Note: the PDK is modified. The flow below ran on IHP SG13G2 with a modified .lib file, in which the cells' delays, pin capacitances and power were randomly rescaled. The results are therefore not those of the original IHP SG13G2. The other PDK files (.lef, .gds, wire RC) are unchanged.

File: src/rtl/program_counter.sv
// program_counter: registered instruction address with increment or bus load.
// Holds when disabled; flags a single-cycle wrap pulse on increment overflow.
module program_counter #(
    parameter int unsigned      WIDTH       = 16,
    parameter logic [WIDTH-1:0] RESET_VALUE = '0,
    parameter int unsigned      INCREMENT   = 1
) (
    input  logic             clk,
    input  logic             rst,
    input  logic [WIDTH-1:0] bus,
    input  logic             select,
    input  logic             pc_enable,
    output logic [WIDTH-1:0] out,
    output logic             wrap
);

    localparam logic [WIDTH:0] INC_EXT = (WIDTH + 1)'(INCREMENT);

    logic [WIDTH-1:0] out_q;
    logic [WIDTH-1:0] out_d;
    logic             wrap_q;
    logic             wrap_d;
    logic [WIDTH:0]   inc_sum;

    // Next count: enable gates everything, then select picks load vs. step.
    always_comb begin
        out_d   = out_q;
        wrap_d  = 1'b0;
        inc_sum = {1'b0, out_q} + INC_EXT;
        if (pc_enable) begin
            if (select) begin
                out_d = bus;
            end else begin
                out_d  = inc_sum[WIDTH-1:0];
                wrap_d = inc_sum[WIDTH];
            end
        end
    end

    // Counter and wrap flag; rst low clears immediately, ignoring clk.
    always_ff @(posedge clk or negedge rst) begin
        if (!rst) begin
            out_q  <= RESET_VALUE;
            wrap_q <= 1'b0;
        end else begin
            out_q  <= out_d;
            wrap_q <= wrap_d;
        end
    end

    assign out  = out_q;
    assign wrap = wrap_q;

endmodule

File: config.mk
export PLATFORM = ihp-sg13g2
export DESIGN_NAME = program_counter
export DESIGN_NICKNAME = d
export VERILOG_FILES = /design/src/rtl/program_counter.sv
export SDC_FILE = /design/constraint.sdc
export NUM_CORES = 1
export LEC_CHECK = 0
export BUFFER_PORTS_ARGS = -buffer_cell sg13g2_buf_2
export CORE_MARGIN = 30
export CORE_UTILIZATION = 45
export DETAILED_ROUTE_END_ITERATION = 8
export LIB_FILES = /design/modified/sg13g2_stdcell_typ_1p20V_25C.lib
export PLACE_DENSITY = 0.77
export SLEW_MARGIN = 20
export SYNTH_ARGS = -nofsm -noshare
export SYNTH_HDL_FRONTEND = slang
export SYNTH_SLANG_ARGS = --single-unit
File: constraint.sdc
create_clock -name clk -period 1.6 [get_ports clk]
set_input_delay 0.48 -clock clk [delete_from_list [all_inputs] [get_ports clk]]
set_output_delay 0.48 -clock clk [all_outputs]
set_load 0.02 [all_outputs]
File: ihp-sg13g2_excerpts/config.mk
# Excerpt of ihp-sg13g2/config.mk
# A value set with ?= is a default, which the design's own settings replace.
export DONT_USE_CELLS += \
sg13g2_lgcp_1 \
sg13g2_sighold \
sg13g2_slgcp_1 \
sg13g2_dfrbp_2
export IO_PLACER_V ?= Metal2
export IO_PLACER_H ?= Metal3
export CORE_MARGIN ?= 17.5
export PLACE_DENSITY ?= 0.65
export MIN_ROUTING_LAYER    ?= Metal2
export MAX_ROUTING_LAYER    ?= Metal5
File: ihp-sg13g2_excerpts/tech.lef
# Excerpt of ihp-sg13g2/lef/sg13g2_tech.lef
LAYER Metal2
  TYPE ROUTING ;
  DIRECTION VERTICAL ;
  PITCH 0.48 ;
  WIDTH 0.20 ;
END Metal2
LAYER Metal3
  TYPE ROUTING ;
  DIRECTION HORIZONTAL ;
  PITCH 0.42 ;
  WIDTH 0.20 ;
END Metal3
LAYER Metal4
  TYPE ROUTING ;
  DIRECTION VERTICAL ;
  PITCH 0.48 ;
  WIDTH 0.20 ;
END Metal4
LAYER Metal5
  TYPE ROUTING ;
  DIRECTION HORIZONTAL ;
  PITCH 0.42 ;
  WIDTH 0.20 ;
END Metal5
# Excerpt of ihp-sg13g2/lef/sg13g2_stdcell.lef
SITE CoreSite
  CLASS CORE ;
  SIZE 0.48 BY 3.78 ;
END CoreSite
File: ihp-sg13g2_excerpts/setRC.tcl
# Excerpt of ihp-sg13g2/setRC.tcl
# Resistance in kohm and capacitance in pF, per um of wire. Final timing uses extracted values instead.
set_layer_rc -layer Metal2 -resistance 2.53519E-03 -capacitance 1.69121E-04
set_layer_rc -layer Metal3 -resistance 1.54329E-03 -capacitance 1.82832E-04
set_layer_rc -layer Metal4 -resistance 6.31424E-04 -capacitance 1.66454E-04
set_layer_rc -layer Metal5 -resistance 6.84051E-04 -capacitance 8.57431E-05
set_wire_rc -signal -resistance 2.07259E-03 -capacitance 1.73072E-04
set_wire_rc -clock -resistance 2.48603E-03 -capacitance 1.44812E-04
File: ihp-sg13g2_excerpts/modified/cells.lib
/* Modified .lib (not the original IHP SG13G2 values) */
/* Excerpt of the modified library that the flow read. Cells: for some kinds of gate, the type with
   the most instances after synthesis of run 1. It also covers part of the worst setup path after
   synthesis of run 1. Delay tables are given for some arcs of that path, cut to the rows and
   columns near its slews and loads. Further tables are examples, with their first few index points
   only. Everything else is left out. */
/* /design/modified/sg13g2_stdcell_typ_1p20V_25C.lib (modified) */
library (sg13g2_stdcell_typ_1p20V_25C) {
  delay_model : table_lookup;
  capacitive_load_unit (1,pf);
  leakage_power_unit : "1pW";
  time_unit : "1ns";
  voltage_unit : "1V";
  input_threshold_pct_fall : 50;
  input_threshold_pct_rise : 50;
  nom_voltage : 1.2;
  output_threshold_pct_fall : 50;
  output_threshold_pct_rise : 50;
  slew_lower_threshold_pct_fall : 20;
  slew_lower_threshold_pct_rise : 20;
  slew_upper_threshold_pct_fall : 80;
  slew_upper_threshold_pct_rise : 80;
  power_lut_template (POWER_7x7ds1) {
    variable_1 : input_transition_time;
    variable_2 : total_output_net_capacitance;
  }
  lu_table_template (TIMING_DELAY_7x7ds1) {
    variable_1 : input_net_transition;
    variable_2 : total_output_net_capacitance;
  }
  power_lut_template (passive_POWER_7x1ds1) {
    variable_1 : input_transition_time;
  }
  cell (sg13g2_a21oi_1) {
    area : 9.072;
    cell_leakage_power : 235.823;
    pin (Y) {
      direction : "output";
      function : "!((A1*A2)+B1)";
      timing () {
        related_pin : "A1";
        timing_sense : negative_unate;
        timing_type : combinational;
        cell_rise (TIMING_DELAY_7x7ds1) {
          index_1 ("0.0186, 0.0966, 0.174");
          index_2 ("0.001, 0.0234, 0.039");
          values ( \
            "0.0304916, 0.116157, 0.174678", \
            "0.0472211, 0.137255, 0.196052", \
            "0.0563788, 0.154994, 0.214539" \
          );
        }
      }
    }
    pin (A1) {
      direction : "input";
      capacitance : 0.00259197;
    }
    pin (A2) {
      direction : "input";
      capacitance : 0.00262256;
    }
    pin (B1) {
      direction : "input";
      capacitance : 0.00247533;
    }
  }
  cell (sg13g2_and4_1) {
    area : 14.5152;
    cell_leakage_power : 309.894;
    pin (X) {
      direction : "output";
      function : "(A*B*C*D)";
      timing () {
        related_pin : "A";
        timing_sense : positive_unate;
        timing_type : combinational;
        cell_rise (TIMING_DELAY_7x7ds1) {
          index_1 ("0.0186, 0.0966, 0.174");
          index_2 ("0.001, 0.0234");
          values ( \
            "0.0887507, 0.153387", \
            "0.112211, 0.177382", \
            "0.131372, 0.197258" \
          );
        }
      }
    }
    pin (A) {
      direction : "input";
      capacitance : 0.00255935;
    }
    pin (B) {
      direction : "input";
      capacitance : 0.00269545;
    }
    pin (C) {
      direction : "input";
      capacitance : 0.00269049;
    }
    pin (D) {
      direction : "input";
      capacitance : 0.00269908;
    }
  }
  cell (sg13g2_buf_1) {
    area : 7.2576;
    cell_leakage_power : 257.039;
    pin (X) {
      direction : "output";
      function : "A";
      timing () {
        related_pin : "A";
        timing_sense : positive_unate;
        timing_type : combinational;
        cell_fall (TIMING_DELAY_7x7ds1) {
          index_1 ("0.0186, 0.0966, 0.174");
          index_2 ("0.001, 0.0234");
          values ( \
            "0.0442666, 0.0906284", \
            "0.0718043, 0.119394", \
            "0.0885536, 0.13731" \
          );
        }
      }
    }
    pin (A) {
      direction : "input";
      capacitance : 0.002535;
    }
  }
  cell (sg13g2_dfrbpq_1) {
    area : 48.9888;
    cell_leakage_power : 1194.61;
    pin (Q) {
      direction : "output";
      function : "IQ";
      timing () {
        related_pin : "CLK";
        timing_sense : non_unate;
        timing_type : rising_edge;
        cell_rise (TIMING_DELAY_7x7ds1) {
          index_1 ("0.0186, 0.0966");
          index_2 ("0.001, 0.0234");
          values ( \
            "0.0859716, 0.121856", \
            "0.106636, 0.142836" \
          );
        }
      }
    }
    pin (CLK) {
      direction : "input";
      capacitance : 0.00340671;
      internal_power () {
        rise_power (passive_POWER_7x1ds1) {
          index_1 ("0.0186, 0.0966, 0.174");
          values ( \
            "0.0118201, 0.0114067, 0.011435" \
          );
        }
      }
    }
    pin (D) {
      direction : "input";
      capacitance : 0.00174613;
    }
    pin (RESET_B) {
      direction : "input";
      capacitance : 0.00625659;
    }
    ff (IQ,IQN) {
      clear : "RESET_B'";
      clocked_on : "CLK";
      next_state : "D";
    }
  }
  cell (sg13g2_inv_1) {
    area : 5.4432;
    cell_leakage_power : 109.626;
    pin (Y) {
      direction : "output";
      function : "!(A)";
      timing () {
        related_pin : "A";
        timing_sense : negative_unate;
        timing_type : combinational;
        cell_rise (TIMING_DELAY_7x7ds1) {
          index_1 ("0.0186, 0.0966");
          index_2 ("0.001, 0.0234");
          values ( \
            "0.0137783, 0.0568809", \
            "0.0266884, 0.0853439" \
          );
        }
      }
    }
    pin (A) {
      direction : "input";
      capacitance : 0.00283878;
    }
  }
  cell (sg13g2_mux2_1) {
    area : 18.144;
    cell_leakage_power : 317.777;
    pin (X) {
      direction : "output";
      function : "(!S*A0)+(S*A1)";
      timing () {
        related_pin : "A0";
        timing_sense : positive_unate;
        timing_type : combinational;
        cell_rise (TIMING_DELAY_7x7ds1) {
          index_1 ("0.0186, 0.0966");
          index_2 ("0.001, 0.0234, 0.039");
          values ( \
            "0.0754296, 0.142855, 0.185236", \
            "0.109336, 0.177079, 0.219553" \
          );
        }
      }
    }
    pin (A0) {
      direction : "input";
      capacitance : 0.00261372;
    }
    pin (A1) {
      direction : "input";
      capacitance : 0.00271153;
    }
    pin (S) {
      direction : "input";
      capacitance : 0.00474729;
    }
  }
  cell (sg13g2_nand3_1) {
    area : 9.072;
    cell_leakage_power : 103.75;
    pin (Y) {
      direction : "output";
      function : "!(A*B*C)";
      timing () {
        related_pin : "B";
        timing_sense : negative_unate;
        timing_type : combinational;
        cell_rise (TIMING_DELAY_7x7ds1) {
          index_1 ("0.0186, 0.0966, 0.174");
          index_2 ("0.001, 0.0234");
          values ( \
            "0.0245159, 0.0772691", \
            "0.047349, 0.113231", \
            "0.0598681, 0.142266" \
          );
        }
      }
    }
    pin (A) {
      direction : "input";
      capacitance : 0.00285097;
    }
    pin (B) {
      direction : "input";
      capacitance : 0.0029794;
    }
    pin (C) {
      direction : "input";
      capacitance : 0.00294938;
    }
  }
  cell (sg13g2_nand4_1) {
    area : 10.8864;
    pin (Y) {
      direction : "output";
      function : "!(A*B*C*D)";
      timing () {
        related_pin : "D";
        timing_sense : negative_unate;
        timing_type : combinational;
        cell_fall (TIMING_DELAY_7x7ds1) {
          index_1 ("0.0186, 0.0966, 0.174");
          index_2 ("0.001, 0.0234");
          values ( \
            "0.0688537, 0.216539", \
            "0.090299, 0.240688", \
            "0.104995, 0.260152" \
          );
        }
      }
    }
    pin (A) {
      direction : "input";
      capacitance : 0.00284232;
    }
    pin (B) {
      direction : "input";
      capacitance : 0.00298024;
    }
    pin (C) {
      direction : "input";
      capacitance : 0.00299878;
    }
    pin (D) {
      direction : "input";
      capacitance : 0.00296935;
    }
  }
  cell (sg13g2_nor2_1) {
    area : 7.2576;
    cell_leakage_power : 143.458;
    pin (Y) {
      direction : "output";
      function : "!(A+B)";
      internal_power () {
        related_pin : "B";
        rise_power (POWER_7x7ds1) {
          index_1 ("0.0186, 0.0966, 0.174");
          index_2 ("0.001, 0.0234");
          values ( \
            "0.00227585, 0.00270153", \
            "0.00219086, 0.00244346", \
            "0.00234786, 0.00242092" \
          );
        }
      }
    }
    pin (A) {
      direction : "input";
      capacitance : 0.00334475;
    }
    pin (B) {
      direction : "input";
      capacitance : 0.00321097;
    }
  }
  cell (sg13g2_nor2b_1) {
    area : 9.072;
    pin (Y) {
      direction : "output";
      function : "!(A+!B_N)";
      timing () {
        related_pin : "A";
        timing_sense : negative_unate;
        timing_type : combinational;
        cell_rise (TIMING_DELAY_7x7ds1) {
          index_1 ("0.0186, 0.0966");
          index_2 ("0.001, 0.0234, 0.039");
          values ( \
            "0.0233125, 0.110938, 0.170449", \
            "0.0384477, 0.134218, 0.193804" \
          );
        }
      }
      timing () {
        related_pin : "B_N";
        timing_sense : positive_unate;
        timing_type : combinational;
        cell_rise (TIMING_DELAY_7x7ds1) {
          index_1 ("0.0186, 0.0966, 0.174");
          index_2 ("0.001, 0.0234");
          values ( \
            "0.0474478, 0.134111", \
            "0.0695831, 0.15641", \
            "0.0838127, 0.170759" \
          );
        }
      }
    }
    pin (A) {
      direction : "input";
      capacitance : 0.00321583;
    }
    pin (B_N) {
      direction : "input";
      capacitance : 0.00249252;
    }
  }
  cell (sg13g2_o21ai_1) {
    area : 9.072;
    cell_leakage_power : 198.825;
    pin (Y) {
      direction : "output";
      function : "!((A1+A2)*B1)";
      timing () {
        related_pin : "A1";
        timing_sense : negative_unate;
        timing_type : combinational;
        cell_rise (TIMING_DELAY_7x7ds1) {
          index_1 ("0.0186, 0.0966, 0.174");
          index_2 ("0.001, 0.0234");
          values ( \
            "0.0461206, 0.154303", \
            "0.0657903, 0.176662", \
            "0.07858, 0.195798" \
          );
        }
      }
      internal_power () {
        related_pin : "B1";
        rise_power (POWER_7x7ds1) {
          index_1 ("0.0186, 0.0966, 0.174");
          index_2 ("0.001, 0.0234, 0.039");
          values ( \
            "0.00203685, 0.00265452, 0.00264535", \
            "0.00185239, 0.00237064, 0.00241751", \
            "0.00203072, 0.00219666, 0.00236066" \
          );
        }
      }
    }
    pin (A1) {
      direction : "input";
      capacitance : 0.00310183;
    }
    pin (A2) {
      direction : "input";
      capacitance : 0.00307335;
    }
    pin (B1) {
      direction : "input";
      capacitance : 0.00295286;
    }
  }
  cell (sg13g2_or2_1) {
    area : 9.072;
    cell_leakage_power : 265.407;
    pin (X) {
      direction : "output";
      function : "(A+B)";
      timing () {
        related_pin : "A";
        timing_sense : positive_unate;
        timing_type : combinational;
        cell_rise (TIMING_DELAY_7x7ds1) {
          index_1 ("0.0186, 0.0966");
          index_2 ("0.001, 0.0234");
          values ( \
            "0.0450934, 0.0978728", \
            "0.0748243, 0.128022" \
          );
        }
      }
    }
    pin (A) {
      direction : "input";
      capacitance : 0.00269094;
    }
    pin (B) {
      direction : "input";
      capacitance : 0.00250386;
    }
  }
}
(results with the modified .lib)
Word level (Yosys, flattened, before mapping)
Cells that the tools add are included.
{ "classes": {"muxes": 3, "addsub": 1} }
{ "op_table": {"columns": ["operator", "n"], "rows": [
  ["16-bit by 1-bit adder with 17-bit output, second input constant", 1],
  ["16-bit 2-to-1 mux", 1],
  ["1-bit 2-to-1 mux", 2]
]} }
{ "totals": {"ff_bits": 17, "in_bits": 20, "wordCells": 6} }

Logic depth before layout (Yosys ltp)
Gate-level depths: netlist of run 1.
{ "logic_depth": {"ltp_word": 3, "mapped_depth": 5, "depth_no_buf": 4} }

Worst setup path before layout of run 1
OpenSTA, ideal clock, no wires.
{ "synth_timing": {"kind": "input to register", "start": "in select", "end": "reg out_q[12], in the netlist out[12]", "setup_slack_ps": 680, "required_ps": 1535, "setup_ps": 65, "t_arrival_ps": 855, "path_stages": 5, "path_cell_list": "buf_1 -> nor2b_1 -> nor2b_1 -> nand4_1 -> nand3_1"} }
{ "synth_between": {"elab_chain_cells": 1} }
{ "synth_lines": {"columns": ["item", "line", "source"], "rows": [
  ["start, declared", "11", "input logic select,"],
  ["16-bit 2-to-1 mux", "31", "if (select) begin"],
  ["end signal, assigned", "46", "out_q <= out_d;"],
  ["end, declared", "19", "logic [WIDTH-1:0] out_q;"]
]} }
Every way passes these cells.
A chain may end at the register's enable or synchronous reset.

Use of the excerpt's cells after synthesis of run 1
{ "synth_cell_usage": {"columns": ["lib_cell", "n", "total_area_um2"], "rows": [
  ["dfrbpq_1", 17, 832.8],
  ["o21ai_1", 16, 145.2],
  ["nor2_1", 12, 87.1],
  ["nand3_1", 9, 81.6],
  ["a21oi_1", 7, 63.5],
  ["or2_1", 7, 63.5],
  ["nand4_1", 6, 65.3],
  ["buf_1", 5, 36.3],
  ["inv_1", 5, 27.2],
  ["and4_1", 4, 58.1],
  ["nor2b_1", 3, 27.2],
  ["mux2_1", 1, 18.1],
  ["other types (12)", 34, 364.5],
  ["total", 126, 1870.4]
]} }

Worst setup path after synthesis of run 1, arc by arc
OpenSTA, ideal clock, no wires.
{ "synth_launch": {"kind": "input to register", "input_arrival_ns": 0.4800} }
{ "synth_path_arcs": {"columns": ["lib_cell", "arc", "edges", "input_transition_ns", "load_cap_pF", "cell_delay_ns", "out_arrival_ns"], "rows": [
  ["buf_1", "A -> X", "fall -> fall", 0.0000, 0.0137, 0.0639, 0.5439],
  ["nor2b_1", "A -> Y", "fall -> rise", 0.0430, 0.0195, 0.1027, 0.6466],
  ["nor2b_1", "B_N -> Y", "rise -> rise", 0.1176, 0.0031, 0.0815, 0.7281],
  ["nand4_1", "D -> Y", "rise -> fall", 0.0354, 0.0029, 0.0859, 0.8140],
  ["nand3_1", "B -> Y", "fall -> rise", 0.0673, 0.0017, 0.0408, 0.8548]
]} }
{ "synth_path_end": {"t_arrival_ns": 0.8548, "required_ns": 1.5349, "setup_slack_ns": 0.6801} }

(results with the modified .lib)
==> results of run 1 <==
## critical path: stages
cell and delay [ns]:
buf_2 0.08, buf_2 0.11, nor2b_1 0.18, nor2b_1 0.10, nand4_1 0.09, nand3_1 0.05
## synthesized netlist by cell type, types with 2 or more instances
master	number
a221oi_1	3
o21ai_1	16
buf_1	5
nor4_1	3
nor2b_1	3
nand2_1	5
nand3b_1	2
and4_1	4
nor2_1	12
a22oi_1	6
nor3_1	5
nand2b_1	5
a21oi_1	7
or2_1	7
nand3_1	9
inv_1	5
dfrbpq_1	17
nand4_1	6
## where the power goes
group          switching, uW  internal [uW]
registers               56.8            686
clock network            114           87.3
logic                    127           97.2
total                    297            870
## worst max path at each step
stage               startpoint  endpoint  slack (ns)  depth (start not counted)
global route         pc_enable   out[12]        0.57                          6
floorplan               select   out[12]        0.68                          5
CTS                  pc_enable   out[12]        0.63                          6
global placement     pc_enable   out[12]        0.47                          6
detailed placement   pc_enable   out[12]        0.46                          6
finish               pc_enable   out[12]        0.62                          6
## routing by layer
layer	vias up	track usage	wire [um]
Metal1	566	-	-
Metal5	-	0	0
Metal4	0	0	124
Metal2	512	0.0979	2430
Metal3	32	0.0712	2240
## final cells by class
class,instances,area share
multi-input combinational,98,0.421
sequential,17,0.365
timing repair buffer,44,0.170
clock buffer,8,0.0318
inverter,5,0.0119
## cells by family (layout without fill, tap and decap cells)
family | count (synthesis) | in the layout | share of synthesized area
simple gates | 64 | 64 | 0.327
compound gates | 33 | 33 | 0.176
flops | 17 | 17 | 0.445
buf+inv | 11 | 57 | 0.0417
mux | 1 | 1 | 0.00970
## metrics by stage
step	total power, uW	cell area, um2	worst slack (ns)	hold slack, ns	instances
2_1_floorplan	872	1870	0.680	0.181	126
3_3_place_gp	972	2210	0.466	0.162	164
3_5_place_dp	977	2210	0.458	0.168	164
4_1_cts	1180	2280	0.634	0.176	172
5_1_grt	1220	2280	0.572	0.190	172
6_report	1170	2280	0.620	0.173	172
## sequential cells by signal, summed over array words and instances (netlist names)
signal,flops
out,16
wrap,1
==> summary.txt, run 1 <==
Final RePlAce weighted congestion - 0.507
Setup violators final - 0
Most frequent cells in the layout - buf_2, dfrbpq_1, o21ai_1, nor2_1, nand3_1
FF-to-FF Start - out[1]
Residual DRC - 0
Vias - 1110
Hold_buf cts - 0
Lkg Pwr - 0.170 uW
Syn Inst Count - 126
DIE WIDTH - 124 um
Seq/Total Area, Yosys - 0.445
Syn_nets - 146
Drt via density - 6.45
Die footprint - 0.0155 mm2
HP Start - out[5]
Synth-to-Final Area Change - 21.8%
Die height - 124 um
Critical Path Source Type - input port
R2r endpoint - out[13]
Num rows - 16
Most common cell after layout, fill and taps aside - buf_2
Final TNS setup - 0 ns
Data required, critical path - 1.71 ns
Syn avg cell area - 14.8 um2
Crit end category - flip-flop
H-tree depth - 2
Fraction of layout cells with a size suffix above 1 - 0.267
CTS Root Cell - buf_2
CTS buffer count - 5
Slew Viols, Final - 0
Reg-to-reg slack, setup - 0.68 ns
Drt first pass iters - 4
Rel. slew slack - 0.855
Multi-input gate area - 960 um2
Area share of the largest cell type after synthesis - 0.445
Max-fanout violation count - 0
I/O pins - 37
Hold path endpoint - out[5]
VDD IR max - 5.22 mV
#FFs+latches synth - 17
Clock skew - 0.00997 ns
Sequential cell area - 833 um2
Arr. time, crit path - 1.09 ns
Synth Flop Type - dfrbpq_1
Fin util - 0.590
Worst Tran Pin Value - 0.365 ns
Clock Pin Slew Worst Setup and Hold Paths - 0.06 ns
Nets - 191
Largest cells by area after synthesis - dfrbpq_1, o21ai_1, nor2_1, nand3_1, nand4_1
Starting density of the core - 0.484
Status - finished, final reports clean
Unrepaired setup endpoints after global routing - false
Initial antenna violation count - 0
Pwr dens - 512 mW/mm2
GRT Util Overall - 0.0416
Post_cts resized - 0
Hpwl dp - 3.84 mm
Cells on worst reg2reg path - 4
Total core area - 0.00386 mm2
Ant. Diodes - 0
Crit path kind - in -> reg
Final Cycle Share - 0.613
Fillers - 228
1st-iter DRT viols - 106
HP Class - reg -> reg
Vias in the first global route - 1124
Final Hold Violating Endpoints - 0
Clock Latency Late Sink - 0.17 ns
First-pass GRT wire length - 7.14 mm
CTS Buffer Depth - 2
Routed WL per cell - 27.8 um
Critical path peak fanout - 8
TritonCTS clock tree - done
Final wirelength - 4.79 mm
# Max-Cap Violations - 0
IO Port Bufs - 36
Largest net degree at the start of global routing - 9
Tapcells - 0
Area leader, netlist - dfrbpq_1
Setup bufs post-CTS - 0
Crit path time final - 0.980 ns
Count of warnings emitted by yosys - 1
Hold depth - 2
CTS sink cnt - 17
Fmax - 1.02 GHz
Synth unique cells - 24
Cell area after synthesis - 0.00187 mm2
Antenna Violating Nets Remaining - 0
Total grt overflow - 0
Power figures use the tool's default switching activity.
==> inputs of run 2 (changes only) <==
--- a/config.mk
+++ b/config.mk
@@ -5,6 +5,7 @@
 export SDC_FILE = /design/constraint.sdc
 export NUM_CORES = 1
 export LEC_CHECK = 0
+export ABC_AREA = 1
 export BUFFER_PORTS_ARGS = -buffer_cell sg13g2_buf_2
 export CORE_MARGIN = 30
 export CORE_UTILIZATION = 45
==> constraint.sdc (replaced) <==
create_clock -name clk -period 1 [get_ports clk]
set_input_delay 0.3 -clock clk [delete_from_list [all_inputs] [get_ports clk]]
set_output_delay 0.3 -clock clk [all_outputs]
set_load 0.02 [all_outputs]
(results with the modified .lib)
==> summary.txt, run 2 <==
Fmax - 1.05 GHz
Count of warnings emitted by yosys - 1
Seq/Total Area, Yosys - 0.445
Fillers - 233
Fraction of layout cells with a size suffix above 1 - 0.295
I/O pins - 37
Syn_nets - 157
Status - finished, final reports clean
Most frequent cells in the layout - buf_2, inv_1, a21oi_1, nand2_1, dfrbpq_1
Metal3 routed WL - 1.75 mm
DR WL Metal4 - 63 um
Setup violators final - 0
1st-iter DRT viols - 62
Crit path time final - 0.950 ns
Drt via density - 5.38
Switching power - 420 uW
Num rows - 16
Hpwl dp - 3.60 mm
Clock Pin Slew Worst Setup and Hold Paths - 0.05 ns
Area share of the largest cell type after synthesis - 0.445
Die footprint - 0.0155 mm2
Residual DRC - 0
Pwr dens - 766 mW/mm2
Cell area after synthesis - 0.00187 mm2
GRT Util Overall - 0.0384
Metal2 Routed Length - 2.50 mm
Synth-to-Final Area Change - 23.8%
Data required, critical path - 1.09 ns
Final Cycle Share - 0.950
Unrepaired setup endpoints after global routing - true
Hold_buf cts - 0
HP Start - out[1]
Initial antenna violation count - 0
Vias - 1022
VDD IR max - 4.28 mV
Antenna Violating Nets Remaining - 0
Area leader, netlist - dfrbpq_1
Most frequent cell after synthesis - inv_1
HP Class - reg -> reg
Drt first pass iters - 4
Critical path launch point - out[1]
FF-to-FF Start - out[1]
DIE WIDTH - 124 um
Final RePlAce weighted congestion - 0.537
Total core area - 0.00386 mm2
Clock skew - 0.00511 ns
Tapcells - 0
Arr. time, crit path - 1.04 ns
Largest net degree at the start of global routing - 9
Final TNS setup - 0 ns
Final Hold Violating Endpoints - 0
Placed cell count - 180
Synth unique cells - 19
First-pass GRT wire length - 6.49 mm
Sw Share - 0.237
Lkg Pwr - 0.169 uW
Syn avg cell area - 13.7 um2
Total grt overflow - 0
Critical path peak fanout - 3
Worst Tran Pin Value - 0.225 ns
Max-fanout violation count - 0
Seq pwr share - 0.642
TritonCTS clock tree - done
Die height - 124 um
Fin cells - 190
Crit end category - flip-flop
Critical Path Source Type - flip-flop
Starting density of the core - 0.484
CTS sink cnt - 17
Internal power - 1350 uW
IO Port Bufs - 36
Slew Viols, Final - 0
Ant. Diodes - 0
Nets - 209
Clock Latency Late Sink - 0.16 ns
Syn Inst Count - 137
Clk network pwr share - 0.175
Crit path kind - reg -> reg
Vias in the first global route - 1003
Most common cell after layout, fill and taps aside - buf_2
Area after DPL - 0.00222 mm2
#FFs+latches synth - 17
# Max-Cap Violations - 0
CTS Root Cell - buf_2
Cell area after layout - 0.00232 mm2
Rel. slew slack - 0.910
Synth Flop Type - dfrbpq_1
Largest cells by area after synthesis - dfrbpq_1, a21oi_1, inv_1, nand2_1, o21ai_1
Most frequent cells after synthesis - inv_1, a21oi_1, dfrbpq_1, nand2_1, nor2_1
Routed WL per cell - 22.7 um
Combinational power share - 0.183
CTS buffer count - 5
CTS Buffer Depth - 2
Final wirelength - 4.32 mm
H-tree depth - 2
Max FFs per register - 16
run 2: changes by cell type after synthesis, moves of 4 or more:
cell,before,now
nand2_1,5,15
or2_1,7,0
nand3_1,9,5
nand2b_1,5,0
o21ai_1,16,11
inv_1,5,26
and4_1,4,0
nand4_1,6,0
a21oi_1,7,18
run 2: power by group through the flow:
stage	Clock [uW]	Combinational, uW	Sequential [uW]
final	311	325	1140
after global routing	350	360	1150
after CTS	321	330	1130
after detailed placement	0	327	1150
after global placement	0	321	1140
after floorplan	0	150	1180
run 2: layout make-up:
class,count,area (um2),share of cell area
Clock buffer,8,72.6,0.0313
Inverter,28,156,0.0674
Multi-Input combinational cell,87,815,0.352
Sequential cell,17,836,0.361
Timing Repair Buffer,50,435,0.188
run 2: metrics by stage:
stage	worst slack (ns)	util	power [uW]	hold WS, ns
after floorplan	0.0814	-	1340	0.193
after global placement	0.103	0.574	1460	0.174
after detailed placement	0.0363	0.574	1480	0.177
after CTS	0.0311	0.593	1790	0.186
after global routing	-0.0350	0.600	1860	0.195
final	0.0502	0.600	1770	0.181
run 2: worst paths after layout:
kind                                 to  slack [ns]  cells after the start
worst max register to register  out[15]        0.05                     11
max in group asynchronous       out[13]        0.50                      2
min in group asynchronous        out[2]        0.26                      1
worst min register to register   out[1]        0.18                      2
worst min-delay path             out[1]        0.18                      2
worst max-delay path            out[15]        0.05                     11
run 2: metal layers:
layer / track usage / part of all wire
Metal2: 0.101 / 0.58
Metal3: 0.0578 / 0.41
Metal4: 0 / 0.015
Metal5: 0 / 0
run 2: what timing repair did:
item,CTS,global route
gates resized for setup,0,2
setup buffers,0,2
setup endpoints to repair,0,5
run 2: kinds of logic (layout without fill, tap and decap cells):
logic type,after synthesis,count (layout),synth area share
compound gates,34,34,0.170
xor+xnor,3,3,0.0233
flops,17,17,0.445
buf+inv,33,86,0.119
simple gates,50,50,0.243
run 2: critical path, stage by stage, from the launching register on:
cell and delay (ns):
dfrbpq_2 0.11, nand2_2 0.05, nor4_2 0.07, nand3_1 0.08, buf_4 0.08, nor2_2 0.05, nand3_1 0.10, nor3_2 0.08
nand3_1 0.11, nor3_2 0.05, nor3_1 0.03, o21ai_1 0.05
==> inputs of run 3 (changes only) <==
--- a/config.mk
+++ b/config.mk
@@ -6,9 +6,11 @@
 export NUM_CORES = 1
 export LEC_CHECK = 0
 export ABC_AREA = 1
+export ABC_CLOCK_PERIOD_IN_PS = 1000
 export BUFFER_PORTS_ARGS = -buffer_cell sg13g2_buf_2
 export CORE_MARGIN = 30
 export CORE_UTILIZATION = 45
+export CTS_BUF_LIST = sg13g2_buf_16
 export DETAILED_ROUTE_END_ITERATION = 8
 export LIB_FILES = /design/modified/sg13g2_stdcell_typ_1p20V_25C.lib
 export PLACE_DENSITY = 0.77
(results with the modified .lib)
==> summary.txt, run 3 (synthesized netlist as in run 2, its figures left out) <==
Status - finished, final reports clean
Critical path peak fanout - 3
First-pass GRT wire length - 6.68 mm
CTS Root Cell - buf_16
Final RePlAce weighted congestion - 0.537
Critical Path Source Type - flip-flop
TritonCTS clock tree - done
I/O pins - 37
Total core area - 0.00386 mm2
Die footprint - 0.0155 mm2
Max-fanout violation count - 0
Nets - 214
Synth-to-Final Area Change - 35.2%
Fillers - 212
Lkg Pwr - 0.166 uW
Data required, critical path - 1.04 ns
Clock Pin Slew Worst Setup and Hold Paths - 0.02 ns
Metal3 routed WL - 1.80 mm
CTS Buffer Depth - 2
VDD IR max - 8.22 mV
DIE WIDTH - 124 um
Unrepaired setup endpoints after global routing - true
Setup violators final - 0
Num rows - 16
IO Port Bufs - 36
Most common cell after layout, fill and taps aside - buf_2
Sequential cell area - 836 um2
Metal2 Routed Length - 2.68 mm
Routed WL per cell - 23.4 um
Placed cell count - 180
DR WL Metal4 - 81 um
Crit end category - flip-flop
Clock Latency Late Sink - 0.11 ns
Final Hold Violating Endpoints - 0
H-tree depth - 2
Max FFs per register - 16
Fin cells - 195
Final Cycle Share - 0.996
Vias in the first global route - 1022
Total grt overflow - 0
Tapcells - 0
Rel. slew slack - 0.907
Hpwl dp - 3.60 mm
Drt first pass iters - 4
DP Worst Slack - 0.0363 ns
Largest net degree at the start of global routing - 9
Drt via density - 5.42
Multi-input gate area - 822 um2
Fraction of layout cells with a size suffix above 1 - 0.277
GRT Util Overall - 0.0403
Die height - 124 um
Vias - 1057
Starting density of the core - 0.484
Ant. Diodes - 0
Antenna Violating Nets Remaining - 0
Pwr dens - 955 mW/mm2
CTS buffer count - 5
Most frequent cells in the layout - buf_2, inv_1, a21oi_1, buf_1
Final worst slack - 0.00438 ns
1st-iter DRT viols - 74
Slew Viols, Final - 0
Residual DRC - 0
Final wirelength - 4.56 mm
Arr. time, crit path - 1.04 ns
Initial antenna violation count - 0
# Max-Cap Violations - 0
Hold_buf cts - 0
Fmax - 1.00 GHz
Worst Tran Pin Value - 0.234 ns
Crit path time final - 0.996 ns
CTS sink cnt - 17
Crit path kind - reg -> reg
HP Class - reg -> reg
Clock skew - 0.00123 ns
run 3: cell types whose count changed in the layout (fill, tap and decap cells not counted):
cell	delta
nor3_2	+1
inv_1	+3
buf_16	+5
buf_2	-8
buf_1	+5
nor3_1	-1
run 3: timing repair:
action                     4_1_cts  5_1_grt
resized for setup                0        3
setup buffers                    0        7
setup endpoints to repair        0        5
run 3: final cells by class:
type	count	area share
Clock buffer	5	0.0897
Clock inverter	3	0.00646
Inverter	28	0.0617
Multi-Input combinational cell	87	0.325
Sequential cell	17	0.331
Timing Repair Buffer	55	0.187
run 3: critical path, stage by stage, from the launching register on:
cell	delay [ns]
dfrbpq_2	0.11
nand2_2	0.06
nor4_2	0.07
nand3_1	0.08
buf_4	0.08
nor4_2	0.12
nand3_1	0.13
nor3_2	0.11
buf_1	0.08
nor3_1	0.02
a21oi_1	0.04
o21ai_1	0.05
run 3: report_power, final:
part / internal [uW] / switching [uW]
logic: 133 / 202
clock network: 662 / 270
registers: 1090 / 55.2
total: 1890 / 527
run 3: worst paths after layout:
kind	from	end	slack, ns	cells past startpoint
min reg2reg	out[1]	out[1]	0.18	2
min	out[1]	out[1]	0.18	2
min in group asynchronous	rst	out[2]	0.30	1
max	out[1]	out[13]	0.004	11
max reg2reg	out[1]	out[13]	0.004	11
max in group asynchronous	rst	out[13]	0.45	2
run 3: routing by layer:
layer,part of all wire,GRT usage,up-vias
Metal1,-,-,572
Metal3,0.39,0.0569,18
Metal5,0,0,-
Metal4,0.018,0,0
Metal2,0.59,0.110,467
run 3: through the flow:
stage          total power (uW)  setup TNS, ns  hold WS (ns)  utilization  instance area (um2)
2_1_floorplan              1340              0         0.193            -                 1870
3_3_place_gp               1460              0         0.174        0.574                 2220
3_5_place_dp               1480              0         0.177        0.574                 2220
4_1_cts                    2420              0         0.180        0.637                 2460
5_1_grt                    2500         -0.184         0.189        0.655                 2530
6_report                   2410              0         0.178        0.655                 2530
